--- src/rtl/trig_capture_buffer_pkg.sv ---
// Shared types for the triggered capture buffer: FSM state encoding and trigger modes.
package trig_capture_buffer_pkg;

  typedef enum logic [2:0] {
    StIdle,
    StArm,
    StWait,
    StPost,
    StDone
  } state_e;

  localparam logic [1:0] ModeImm      = 2'd0;
  localparam logic [1:0] ModeLevel    = 2'd1;
  localparam logic [1:0] ModeEdge     = 2'd2;
  localparam logic [1:0] ModeLevelAlt = 2'd3;

endpackage

--- src/rtl/trig_capture_buffer_ram.sv ---
// Simple dual-port record RAM: one write port, one read port with a registered output.
module trig_capture_buffer_ram #(
  parameter int unsigned W      = 8,
  parameter int unsigned ADDR_W = 6
) (
  input  logic              clk,
  input  logic              rst,
  input  logic              we,
  input  logic [ADDR_W-1:0] waddr,
  input  logic [W-1:0]      wdata,
  input  logic [ADDR_W-1:0] raddr,
  output logic [W-1:0]      rdata
);

  logic [W-1:0] mem [2**ADDR_W];

  always_ff @(posedge clk) begin
    if (we) begin
      mem[waddr] <= wdata;
    end
  end

  // Storage itself is not reset; only the output register is.
  always_ff @(posedge clk or posedge rst) begin
    if (rst) begin
      rdata <= '0;
    end else begin
      rdata <= mem[raddr];
    end
  end

endmodule

--- src/rtl/trig_capture_buffer.sv ---
// Triggered sample recorder: rate-divided sampling, masked level/edge trigger,
// DEPTH-sample record with pre-trigger history, read back in trigger-aligned order.
module trig_capture_buffer
  import trig_capture_buffer_pkg::*;
#(
  parameter int unsigned W      = 8,
  parameter int unsigned ADDR_W = 6,
  parameter int unsigned DIV_W  = 32
) (
  input  logic              clk,
  input  logic              rst,
  input  logic              start,
  input  logic              abort,
  input  logic [1:0]        mode,
  input  logic [W-1:0]      pattern,
  input  logic [W-1:0]      mask,
  input  logic [ADDR_W-1:0] pre_cnt,
  input  logic [DIV_W-1:0]  div_val,
  input  logic [W-1:0]      din,
  input  logic [ADDR_W-1:0] rd_addr,
  output logic [W-1:0]      rd_data,
  output logic              busy,
  output logic              triggered,
  output logic              done
);

  localparam logic [ADDR_W-1:0] AddrOne = ADDR_W'(1);
  localparam logic [ADDR_W-1:0] AddrMax = '1;
  localparam logic [DIV_W-1:0]  DivOne  = DIV_W'(1);

  state_e            state_q, state_d;
  logic [1:0]        mode_q;
  logic [W-1:0]      pattern_q, mask_q, din_q;
  logic [ADDR_W-1:0] pre_cnt_q;
  logic [DIV_W-1:0]  div_val_q, div_cnt_q;
  logic [ADDR_W-1:0] wr_ptr_q, wr_ptr_d, fill_q, fill_d, post_q, post_d;
  logic [ADDR_W-1:0] start_addr_q, start_addr_d, rd_phys_q;
  logic              match_prev_q, match_prev_d;
  logic              triggered_q, triggered_d, done_q, done_d;
  logic              start_ok, tick, match, trig_hit, we;

  assign start_ok = start && !abort && (state_q == StIdle || state_q == StDone);
  assign tick     = (div_cnt_q == div_val_q);
  assign match    = (((din_q ^ pattern_q) & mask_q) == '0);

  always_comb begin
    case (mode_q)
      ModeImm:  trig_hit = 1'b1;
      ModeEdge: trig_hit = match && !match_prev_q;
      default:  trig_hit = match;
    endcase
  end

  always_comb begin
    state_d      = state_q;
    wr_ptr_d     = wr_ptr_q;
    fill_d       = fill_q;
    post_d       = post_q;
    start_addr_d = start_addr_q;
    triggered_d  = triggered_q;
    done_d       = done_q;
    match_prev_d = tick ? match : match_prev_q;
    we           = 1'b0;

    case (state_q)
      StIdle, StDone: begin
        if (start_ok) begin
          state_d     = StArm;
          wr_ptr_d    = '0;
          fill_d      = '0;
          triggered_d = 1'b0;
          done_d      = 1'b0;
        end
      end
      StArm: begin
        // A level already matching when WAIT is entered must not count as an edge.
        if (fill_q == pre_cnt_q) begin
          state_d      = StWait;
          match_prev_d = 1'b1;
        end else if (tick) begin
          we       = 1'b1;
          wr_ptr_d = wr_ptr_q + AddrOne;
          fill_d   = fill_q + AddrOne;
          if (fill_q + AddrOne == pre_cnt_q) begin
            state_d      = StWait;
            match_prev_d = 1'b1;
          end
        end
      end
      StWait: begin
        if (tick) begin
          we       = 1'b1;
          wr_ptr_d = wr_ptr_q + AddrOne;
          if (trig_hit) begin
            triggered_d  = 1'b1;
            start_addr_d = wr_ptr_q - pre_cnt_q;
            post_d       = AddrMax - pre_cnt_q;
            if (pre_cnt_q == AddrMax) begin
              state_d = StDone;
              done_d  = 1'b1;
            end else begin
              state_d = StPost;
            end
          end
        end
      end
      StPost: begin
        if (tick) begin
          we       = 1'b1;
          wr_ptr_d = wr_ptr_q + AddrOne;
          post_d   = post_q - AddrOne;
          if (post_q == AddrOne) begin
            state_d = StDone;
            done_d  = 1'b1;
          end
        end
      end
      default: state_d = StIdle;
    endcase

    if (abort) begin
      state_d     = StIdle;
      triggered_d = 1'b0;
      done_d      = 1'b0;
      we          = 1'b0;
    end
  end

  always_ff @(posedge clk or posedge rst) begin
    if (rst) begin
      state_q      <= StIdle;
      mode_q       <= '0;
      pattern_q    <= '0;
      mask_q       <= '0;
      pre_cnt_q    <= '0;
      div_val_q    <= '0;
      div_cnt_q    <= '0;
      din_q        <= '0;
      wr_ptr_q     <= '0;
      fill_q       <= '0;
      post_q       <= '0;
      start_addr_q <= '0;
      rd_phys_q    <= '0;
      match_prev_q <= 1'b0;
      triggered_q  <= 1'b0;
      done_q       <= 1'b0;
    end else begin
      state_q      <= state_d;
      din_q        <= din;
      div_cnt_q    <= (start_ok || tick) ? '0 : div_cnt_q + DivOne;
      wr_ptr_q     <= wr_ptr_d;
      fill_q       <= fill_d;
      post_q       <= post_d;
      start_addr_q <= start_addr_d;
      rd_phys_q    <= rd_addr + start_addr_q;
      match_prev_q <= match_prev_d;
      triggered_q  <= triggered_d;
      done_q       <= done_d;
      if (start_ok) begin
        mode_q    <= mode;
        pattern_q <= pattern;
        mask_q    <= mask;
        pre_cnt_q <= pre_cnt;
        div_val_q <= div_val;
      end
    end
  end

  assign busy      = (state_q == StArm) || (state_q == StWait) || (state_q == StPost);
  assign triggered = triggered_q;
  assign done      = done_q;

  trig_capture_buffer_ram #(
    .W      (W),
    .ADDR_W (ADDR_W)
  ) u_ram (
    .clk   (clk),
    .rst   (rst),
    .we    (we),
    .waddr (wr_ptr_q),
    .wdata (din_q),
    .raddr (rd_phys_q),
    .rdata (rd_data)
  );

endmodule
--- config.mk ---
export PLATFORM = ihp-sg13g2
export DESIGN_NAME = trig_capture_buffer
export DESIGN_NICKNAME = d
export VERILOG_FILES = /design/src/rtl/trig_capture_buffer_pkg.sv /design/src/rtl/trig_capture_buffer_ram.sv /design/src/rtl/trig_capture_buffer.sv
export SDC_FILE = /design/constraint.sdc
export NUM_CORES = 1
export LEC_CHECK = 0
export BUFFER_PORTS_ARGS = -buffer_cell sg13g2_buf_2
export CORE_ASPECT_RATIO = 0.75
export CORE_MARGIN = 25
export CORE_UTILIZATION = 60
export DETAILED_ROUTE_END_ITERATION = 8
export PLACE_DENSITY = 0.81
export SLEW_MARGIN = 20
export SYNTH_ARGS = -nofsm -noshare
export SYNTH_HDL_FRONTEND = slang
export SYNTH_SLANG_ARGS = --single-unit
export TNS_END_PERCENT = 30
--- constraint.sdc ---
create_clock -name clk -period 6.45 [get_ports clk]
set_input_delay 0.3225 -clock clk [delete_from_list [all_inputs] [get_ports clk]]
set_output_delay 0.3225 -clock clk [all_outputs]
set_load 0.02 [all_outputs]
==> results of run 1 <==
[Yosys cell counts (4+ instances only)]
library cell	number
dfrbpq_1	652
nand3_1	24
nor4_2	32
mux2_1	576
nand4_1	43
nand2_1	65
a22oi_1	9
buf_8	16
mux4_1	162
nor4_1	15
nor3_1	11
buf_1	143
or2_1	7
a21oi_1	20
and2_1	11
a221oi_1	6
nor2_1	72
buf_2	41
a21o_1	6
o21ai_1	38
inv_1	21
buf_4	71
xor2_1	69
nor2b_1	15
nand2b_1	12
and4_1	4
xnor2_1	34
nand3b_1	7
[final timing paths]
| check | from | slack, ns | to |
|---|---|---|---|
| max reg2reg | div_cnt_q[4] | 3.07 | u_ram.mem[18][0] |
| min in group asynchronous | rst | 0.33 | div_val_q[23] |
| max | div_cnt_q[4] | 3.07 | u_ram.mem[18][0] |
| max in group asynchronous | rst | 4.91 | u_ram.rdata[5] |
| min reg2reg | start_addr_q[5] | 0.31 | start_addr_q[5] |
| min | din[2] | 0.07 | din_q[2] |
[power by group]
part           total (mW)  internal [mW]  switching, mW
registers            5.68           5.61         0.0703
clock network        3.79           2.54           1.24
logic               0.756          0.439          0.317
total                10.2           8.59           1.63
[area by class of cell]
| class | instances | area [sq um] | area share, % |
|---|---|---|---|
| flip-flops and latches | 652 | 31900 | 48.8 |
| multi-input cells | 1251 | 22300 | 34.1 |
| clock buffers | 113 | 5130 | 7.84 |
| tie cells | 512 | 3720 | 5.68 |
| repair buffers | 284 | 2210 | 3.38 |
| inverters | 21 | 114 | 0.175 |
| clock inverters | 1 | 10.9 | 0.0166 |
[metrics by stage]
| stage | hold WS (ns) | setup slack [ns] | power (mW) | cells |
|---|---|---|---|---|
| floorplan | 0.269 | 3.53 | 6.34 | 2707 |
| global placement | 0.280 | 3.11 | 6.45 | 2720 |
| detailed placement | 0.296 | 3.12 | 6.46 | 2720 |
| CTS | 0.0113 | 3.12 | 10.2 | 2834 |
| global route | 0.00102 | 2.92 | 10.4 | 2834 |
| finish | 0.0741 | 3.07 | 10.2 | 2834 |
[cells by family after synthesis]
kind of cell	Yosys count	synth area share, %
other	1	0.0127
xor gates and xnor gates	103	2.62
buffers and inverters	292	5.13
muxes	738	29.1
DFF	652	55.9
AOI/OAI and AO/OA	79	1.38
and+or+nand+nor	331	5.89
[metal layers]
metal,wire [um],track usage (%)
Metal2,53400,24.4
Metal3,48500,17.7
Metal4,2080,0.145
Metal5,3,0
[flip-flops by register name (all words and copies together), names as in the netlist, 8 cells and up]
register,count
u_ram.mem,512
div_cnt_q,32
div_val_q,32
din_q,8
mask_q,8
pattern_q,8
u_ram.rdata,8
==> results.tsv, run 1 <==
metric	value	unit
power_density	156	nW/um^2
ios	85	
maxCapViolations	0	
crit_cells	9	
leakagePower	2300	nW
die_h	317	um
cp_top_family	simple AND/OR/NAND/NOR gates	
core_area	94100	sq um
antenna_found_initial	0	
layout_commonest_cell	dfrbpq_1	
critPathMaxFanout	8	
worst_slew_pin_slew	1.34	ns
drt_wl_total	104000	um
drt_pass1_iterations	5	
drv_slew	0	
synth.area.top_cells	dfrbpq_1, mux2_1, mux4_1	
finalHoldViolCount	0	
grt_pass1_vias	20300	
status	complete, but fails checks	
drc_errors	0	
layout.nets	2895	
period_share	52.4	%
cts_sinks	652	
dieArea	129000	sq um
setup_viol	0	
cts_tree	done	
taps	0	
finalWeightedCongestion	0.488	
clock_latency	0.34	ns
setup_tns	0	ns
initialDrtViolationCount	1074	
fin_skew	0.00742	ns
synth_area_leader_cell	dfrbpq_1	
drive_gt1_share	8.36	%
grt_max_degree	17	
reg2reg_depth	9	
fanout_violations	1	
synth_area	57200	sq um
ys.flop_type	dfrbpq_1	
postRouteAntennaNets	0	
vias_per_cell	6.57	
dp_hpwl	77900	um
period_needed	3.38	ns
yosysWarningCount	1	
num-fill-cells	3666	
ys_ff_latch	652	
critical_path.cell_chain	xor2_1 > nor4_1 > nand4_1 > nor2_2 > nand2b_2 > buf_1 > buf_1 > nor4_1 > mux2_1	
cts_root_buf	buf_16	
crit_type	register to register	
synth_cells	2196	
ys_seq_area_share	55.9	%
layout_common_cells	dfrbpq_1, mux2_1, tiehi	
yosys.area.top_type_share	55.9	%
avgSynthCellArea	26.0	sq um
postCtsResizedCells	0	
dpl_cell_area	60300	sq um
hold_depth	1	
hold_buffers	0	
cts_max_level	4	
post_drt_wl_per_cell	36.7	um
hold_path_class	primary input to register	
max-slew-margin-rel	46.5	%
violations	max-fanout violations	
initial_core_util	60.7	%
rows	70	
arrival	3.59	ns
final_area	65400	sq um
grt-ovfl-total	0	
fp.dieW	406	um
cts_buffers	99	
ir_drop	1.87	mV
grt_pass1_wl	158000	um
clkTransAtPathRegs	0.03	ns
path_buf_inv	2	
cp-end-kind	register	
yosysUniqueCellTypes	36	
area_growth_syn_to_layout	14.4	%
antennaDiodeCount	0	
cts_setup_buffers	0	
grt_usage	10.4	%
max_freq	296	MHz
finish.utilization	69.5	%
slowest_stage	nor4_1	
critPathRequiredTime	6.66	ns
rsz0062_at_grt	false	
startpoint_type	register	
crit_path_max_incr_delay	1.02	ns
cts_buffer_depth	3	
via_count	18600	
io_buffers	84	
Note: power is estimated with default switching activity, not from simulation.
==> run 2, diff against run 1 <==
--- a/config.mk
+++ b/config.mk
@@ -5,6 +5,7 @@
 export SDC_FILE = /design/constraint.sdc
 export NUM_CORES = 1
 export LEC_CHECK = 0
+export ABC_AREA = 1
 export BUFFER_PORTS_ARGS = -buffer_cell sg13g2_buf_2
 export CORE_ASPECT_RATIO = 0.75
 export CORE_MARGIN = 25
==> constraint.sdc (replaced) <==
create_clock -name clk -period 3.5 [get_ports clk]
set_input_delay 0.175 -clock clk [delete_from_list [all_inputs] [get_ports clk]]
set_output_delay 0.175 -clock clk [all_outputs]
set_load 0.02 [all_outputs]
==> results.tsv, run 2 <==
metric	value	unit	change
ys_seq_area_share	56.1	%	was 55.9%
worst_slew_pin_slew	0.902	ns	was 1.34 ns
synth_area_leader_cell	dfrbpq_1		unchanged
via_count	27000		was 18,600
yosys-top-cells-count	nand2_1, o21ai_1, dfrbpq_1		was dfrbpq_1, mux2_1, mux4_1
maxCapViolations	0		unchanged
area_growth_syn_to_layout	19.4	%	was 14.4%
crit_path_max_incr_delay	0.29	ns	was 1.02 ns
grt_pass1_vias	26800		was 20,300
antenna_found_initial	0		unchanged
yosys.area.top_type_share	56.1	%	was 55.9%
yosysWarningCount	1		unchanged
setup_tns	0	ns	unchanged
initialDrtViolationCount	1886		was 1,074
p_seq_share	55.9	%	was 55.6%
drc_errors	0		unchanged
clock_latency	0.34	ns	about the same
post_drt_wl_per_cell	27.8	um	was 36.7 um
synth_area	57000	sq um	was 57,200 sq um
switching_share	18.2	%	was 16.0%
violations	max-fanout violations		unchanged
hold_buffers	59		was 0
fp.dieW	406	um	about the same
cts_max_level	4		unchanged
layout_common_cells	nand2_1, o21ai_1, dfrbpq_1		was dfrbpq_1, mux2_1, tiehi
grt-ovfl-total	0		unchanged
layout_commonest_cell	nand2_1		was dfrbpq_1
cts_setup_buffers	0		unchanged
largest_register_ffs	512		unchanged
cts_root_buf	buf_16		unchanged
avgSynthCellArea	16.0	sq um	was 26.0 sq um
switching_power	3.57	mW	was 1.63 mW
fin_skew	0.0115	ns	was 0.00742 ns
max_freq	350	MHz	was 296 MHz
grt_usage	12.0	%	was 10.4%
taps	0		unchanged
dieArea	129000	sq um	about the same
clkTransAtPathRegs	0.03	ns	about the same
drive_gt1_share	4.75	%	was 8.36%
yosys.cell_count.top_type	nand2_1		was dfrbpq_1
crit_type	register to register		unchanged
rrSetupSlack	0.65	ns	was 3.07 ns
placed_cells	4227		was 2,720
die_h	317	um	about the same
max-slew-margin-rel	64.0	%	was 46.5%
cts_tree	done		unchanged
grt_pass1_wl	188000	um	was 158,000 um
cts_buffers	99		unchanged
cell_internal_pwr	16.0	mW	was 8.59 mW
finalWeightedCongestion	0.527		was 0.488
hold_path_class	primary input to register		unchanged
synth_cells	3565		was 2,196
cts_sinks	652		unchanged
critPathMaxFanout	6		was 8
critPathRequiredTime	3.71	ns	was 6.66 ns
io_buffers	84		unchanged
status	complete, but fails checks		unchanged
arrival	3.07	ns	was 3.59 ns
drv_slew	0		unchanged
ys.flop_type	dfrbpq_1		unchanged
setup_viol	0		unchanged
top_register	u_ram.mem		unchanged
finalHoldViolCount	0		unchanged
postCtsResizedCells	0		unchanged
layout.nets	4462		was 2,895
cts_buffer_depth	3		unchanged
path_buf_inv	0		was 2
cp-end-kind	register		unchanged
grt_max_degree	17		unchanged
critical_path.cell_chain	nand3_1 > nor3_2 > nand4_1 > nor3_2 > nand4_1 > nor3_2 > nand4_1 > nor3_2 > nand4_1 > nor3_2 > nand3_1 > nand2b_2 > nor2b_2		was xor2_1 > nor4_1 > nand4_1 > nor2_2 > nand2b_2 > buf_1 > buf_1 > nor4_1 > mux2_1
cp_common_cell	nor3_2		
fanout_violations	1		unchanged
rsz0062_at_grt	false		unchanged
period_share	81.5	%	was 52.4%
ir_drop	8.69	mV	was 1.87 mV
core_area	94000	sq um	was 94,100 sq um
period_needed	2.85	ns	was 3.38 ns
combPwrFrac	8.3	%	was 7.4%
leakagePower	2070	nW	was 2300 nW
fin_cells	4401		was 2,834
top_regs	u_ram.mem x512, div_cnt_q x32, div_val_q x32		unchanged
slowest_stage	nand4_1		was nor4_1
hold_slack	0.0541	ns	was 0.0741 ns
yosysUniqueCellTypes	31		was 36
clkPwrFrac	35.8	%	was 37.0%
antennaDiodeCount	0		unchanged
rows	70		unchanged
synth.area.top_cells	dfrbpq_1, o21ai_1, nand2_1		was dfrbpq_1, mux2_1, mux4_1
cp_top_family	simple AND/OR/NAND/NOR gates		unchanged
ios	85		unchanged
power_density	288	nW/um^2	was 156 nW/um^2
vias_per_cell	6.14		was 6.57
initial_core_util	60.6	%	was 60.7%
postRouteAntennaNets	0		unchanged
drt_wl_total	122000	um	was 104,000 um
dp_hpwl	87500	um	was 77,900 um
ys_ff_latch	652		unchanged
startpoint_type	register		unchanged
drt_pass1_iterations	5		unchanged
## run 2: changes by cell type in the layout (fill, tap and decap cells not counted), sizes merged, moves of 82 or more
cell / change
nand2b: +82
mux2: -486
o21ai: +651
nand3: +98
mux4: -162
inv: +206
a21oi: +201
buf: +207
nand2: +702
## run 2: stage by stage
step                      power, mW  utilization, %  setup WS (ns)  instance area [sq um]
final                          19.6            72.3          0.646                  68000
after detailed placement       12.5            65.8          0.843                  61900
after floorplan                12.1               -          0.728                  60700
after global routing           20.0            72.3          0.417                  68000
after CTS                      19.5            72.3          0.692                  68000
after global placement         12.5            65.8          0.915                  61900
## run 2: power groups by stage
stage          Sequential (mW)  Clock (mW)  Combinational (mW)
2_1_floorplan             10.9           0                1.17
3_3_place_gp              11.0           0                1.47
3_5_place_dp              11.0           0                1.50
4_1_cts                   10.9        6.96                1.57
5_1_grt                   11.0        7.28                1.79
6_report                  10.9        7.00                1.63
## run 2: metal layers
layer	global-route usage (%)	routed length [um]	vias up
Metal1	-	-	13500
Metal2	28.3	59200	12500
Metal3	20.0	55600	1029
Metal4	0.679	7270	20
Metal5	0.0447	197	-
## run 2: final timing paths
kind | cells after the start | to | startpoint
max in group asynchronous | 5 | start_addr_q[0] | rst
setup / recovery | 13 | div_cnt_q[31] | div_cnt_q[0]
hold / removal | 2 | div_val_q[23] | div_val[23]
hold reg to reg | 2 | u_ram.mem[9][4] | u_ram.mem[9][4]
setup reg to reg | 13 | div_cnt_q[31] | div_cnt_q[0]
min in group asynchronous | 2 | div_val_q[4] | rst
## run 2: kinds of logic (layout without fill, tap and decap cells)
| logic type | count (synthesis) | count (layout) | synth area share (%) |
|---|---|---|---|
| AO/OA/AOI/OAI | 1008 | 1008 | 16.5 |
| XOR/XNOR | 52 | 52 | 1.33 |
| buffers and inverters | 567 | 892 | 6.58 |
| flip-flops | 652 | 652 | 56.1 |
| multiplexers | 90 | 90 | 2.87 |
| other | 1 | 512 | 0.0127 |
| AND/OR/NAND/NOR | 1195 | 1195 | 16.6 |
## run 2: final cells by class
type	instances	area (sq um)
fill	4029	26000
multi-input combinational	2345	21300
tie	512	3720
clock inverter	1	10.9
inverter	227	1240
clock buffer	113	5130
timing repair buffer	551	4710
sequential	652	31900
==> run 3, diff against run 2 <==
--- a/config.mk
+++ b/config.mk
@@ -5,7 +5,7 @@
 export SDC_FILE = /design/constraint.sdc
 export NUM_CORES = 1
 export LEC_CHECK = 0
-export ABC_AREA = 1
+export ABC_AREA = 0
 export BUFFER_PORTS_ARGS = -buffer_cell sg13g2_buf_2
 export CORE_ASPECT_RATIO = 0.75
 export CORE_MARGIN = 25
==> constraint.sdc (replaced) <==
create_clock -name clk -period 2.8 [get_ports clk]
set_input_delay 0.14 -clock clk [delete_from_list [all_inputs] [get_ports clk]]
set_output_delay 0.14 -clock clk [all_outputs]
set_load 0.02 [all_outputs]
==> results.tsv, run 3 (synthesis results as in run 1) <==
metric	value	unit	change
status	complete, but fails checks		unchanged
violations	max-fanout violations		unchanged
grt-ovfl-total	0		unchanged
cts_max_level	4		unchanged
antennaDiodeCount	0		unchanged
rr_endpoint	u_ram.mem[4][6]		was div_cnt_q[31]
num-fill-cells	3592		was 4,029
crit_path_max_incr_delay	0.58	ns	was 0.29 ns
cts_tree	done		unchanged
drt_wl_total	109000	um	was 122,000 um
crit_cells	8		was 13
reg2reg_from	div_cnt_q[2]		was div_cnt_q[0]
slowest_stage	nor4_2		was nand4_1
initialDrtViolationCount	1220		was 1,886
clkTransAtPathRegs	0.02	ns	was 0.03 ns
crit_start	div_cnt_q[2]		was div_cnt_q[0]
arrival	2.80	ns	was 3.07 ns
setup_viol	0		unchanged
die_h	317	um	about the same
worst_slew_pin_slew	0.769	ns	was 0.902 ns
ir_drop	12.0	mV	was 8.69 mV
layout.nets	3040		was 4,462
cts_buffer_depth	3		unchanged
leakagePower	2220	nW	was 2070 nW
fanout_violations	1		unchanged
grt_pass1_vias	21000		was 26,800
area_growth_syn_to_layout	17.5	%	was 19.4%
postRouteAntennaNets	0		unchanged
cp-end-kind	register		unchanged
max_freq	385	MHz	was 350 MHz
rrSetupSlack	0.21	ns	was 0.65 ns
fp.dieW	406	um	about the same
rsz0062_at_grt	false		unchanged
dp_hpwl	79000	um	was 87,500 um
layout_commonest_cell	dfrbpq_1		was nand2_1
io_buffers	84		unchanged
reg2reg_depth	8		was 13
period_needed	2.59	ns	was 2.85 ns
postCtsResizedCells	0		unchanged
cp_top_family	simple AND/OR/NAND/NOR gates		unchanged
maxCapViolations	0		unchanged
finalHoldViolCount	0		unchanged
grt_usage	10.8	%	was 12.0%
grt_max_degree	17		unchanged
cts_sinks	652		unchanged
drt_pass1_iterations	5		unchanged
fin_skew	0.0122	ns	was 0.0115 ns
rows	70		unchanged
drc_errors	0		unchanged
critical_path.cell_chain	xor2_1 > nor4_1 > nand4_1 > nor2_2 > nand2b_2 > buf_1 > nor4_2 > mux2_1		was nand3_1 > nor3_2 > nand4_1 > nor3_2 > nand4_1 > nor3_2 > nand4_1 > nor3_2 > nand4_1 > nor3_2 > nand3_1 > nand2b_2 > nor2b_2
cts_setup_buffers	0		unchanged
core_area	94100	sq um	was 94,000 sq um
critPathRequiredTime	3.01	ns	was 3.71 ns
top_regs	u_ram.mem x512, div_cnt_q x32, div_val_q x32		unchanged
finalWeightedCongestion	0.490		was 0.527
critPathMaxFanout	8		was 6
antenna_found_initial	0		unchanged
clock_latency	0.34	ns	about the same
post_drt_wl_per_cell	36.5	um	was 27.8 um
crit_type	register to register		unchanged
taps	0		unchanged
max-slew-margin-rel	69.3	%	was 64.0%
drv_slew	0		unchanged
ios	85		unchanged
top_register	u_ram.mem		unchanged
seq_area	31900	sq um	unchanged
layout_common_cells	dfrbpq_1, mux2_1, tiehi		was nand2_1, o21ai_1, dfrbpq_1
hold_path_class	primary input to register		unchanged
drive_gt1_share	8.53	%	was 4.75%
path_buf_inv	1		was 0
critical_path.endpoint	u_ram.mem[4][6]		was div_cnt_q[31]
period_share	92.7	%	was 81.5%
cts_root_buf	buf_16		unchanged
cts_buffers	99		unchanged
vias_per_cell	6.47		was 6.14
largest_register_ffs	512		unchanged
grt_pass1_wl	164000	um	was 188,000 um
power_density	352	nW/um^2	was 288 nW/um^2
via_count	19300		was 27,000
finish.utilization	71.3	%	was 72.3%
initial_core_util	60.7	%	was 60.6%
startpoint_type	register		unchanged
setup_tns	0	ns	unchanged
multi_input_area	22300	sq um	was 21,300 sq um
dieArea	129000	sq um	about the same
run 3: worst min-delay path by stage:
stage / to / slack [ns] / from / cells after the start
floorplan: din_q[0] / 0.17 / din[0] / 0
global placement: din_q[4] / 0.23 / din[4] / 1
detailed placement: din_q[6] / 0.23 / din[6] / 1
CTS: state_q[2] / 0.005 / start / 4
global route: state_q[2] / 0.01 / start / 4
finish: state_q[2] / 0.06 / start / 4
run 3: cell type report:
class                      instances  area share (%)
sequential                       652            47.6
multi-input combinational       1251            33.2
clock buffer                     113            7.63
timing repair buffer             429            5.90
tie                              512            5.53
inverter                          21           0.170
clock inverter                     1          0.0162
run 3: stage by stage:
step                      setup slack, ns  cells  area (sq um)  total power, mW  hold slack (ns)
after floorplan                    0.0629   2707         60900             14.6            0.172
after global placement              0.363   2797         60900             14.9            0.232
after detailed placement            0.305   2797         60900             14.9            0.232
after CTS                           0.295   2979         67100             23.6          0.00462
after global routing               0.0526   2979         67100             24.1           0.0137
final                               0.206   2979         67100             23.6           0.0607
run 3: timing repair:
action                                  4_1_cts  5_1_grt
endpoints found under the setup margin        0        0
hold buffers                                 68        0
hold endpoints to repair                     68        0
run 3: worst reg2reg max path, stage delays in order (launching register included):
cell	delay (ns)
dfrbpq_1	0.25
xor2_1	0.16
nor4_1	0.21
nand4_1	0.34
nor2_2	0.27
nand2b_2	0.20
buf_1	0.17
nor4_2	0.58
mux2_1	0.29
run 3: where the power goes:
group | internal, mW | switching [mW] | total [mW]
sequential | 12.9 | 0.178 | 13.1
combinational | 1.07 | 0.751 | 1.82
clock | 5.85 | 2.87 | 8.72
total | 19.8 | 3.80 | 23.6
run 3: layer usage:
metal | vias up | track usage (%) | wire [um]
Metal3 | 406 | 17.9 | 49400
Metal2 | 9230 | 26.1 | 56900
Metal5 | - | 0 | 36
Metal1 | 9639 | - | -
Metal4 | 4 | 0.148 | 2450
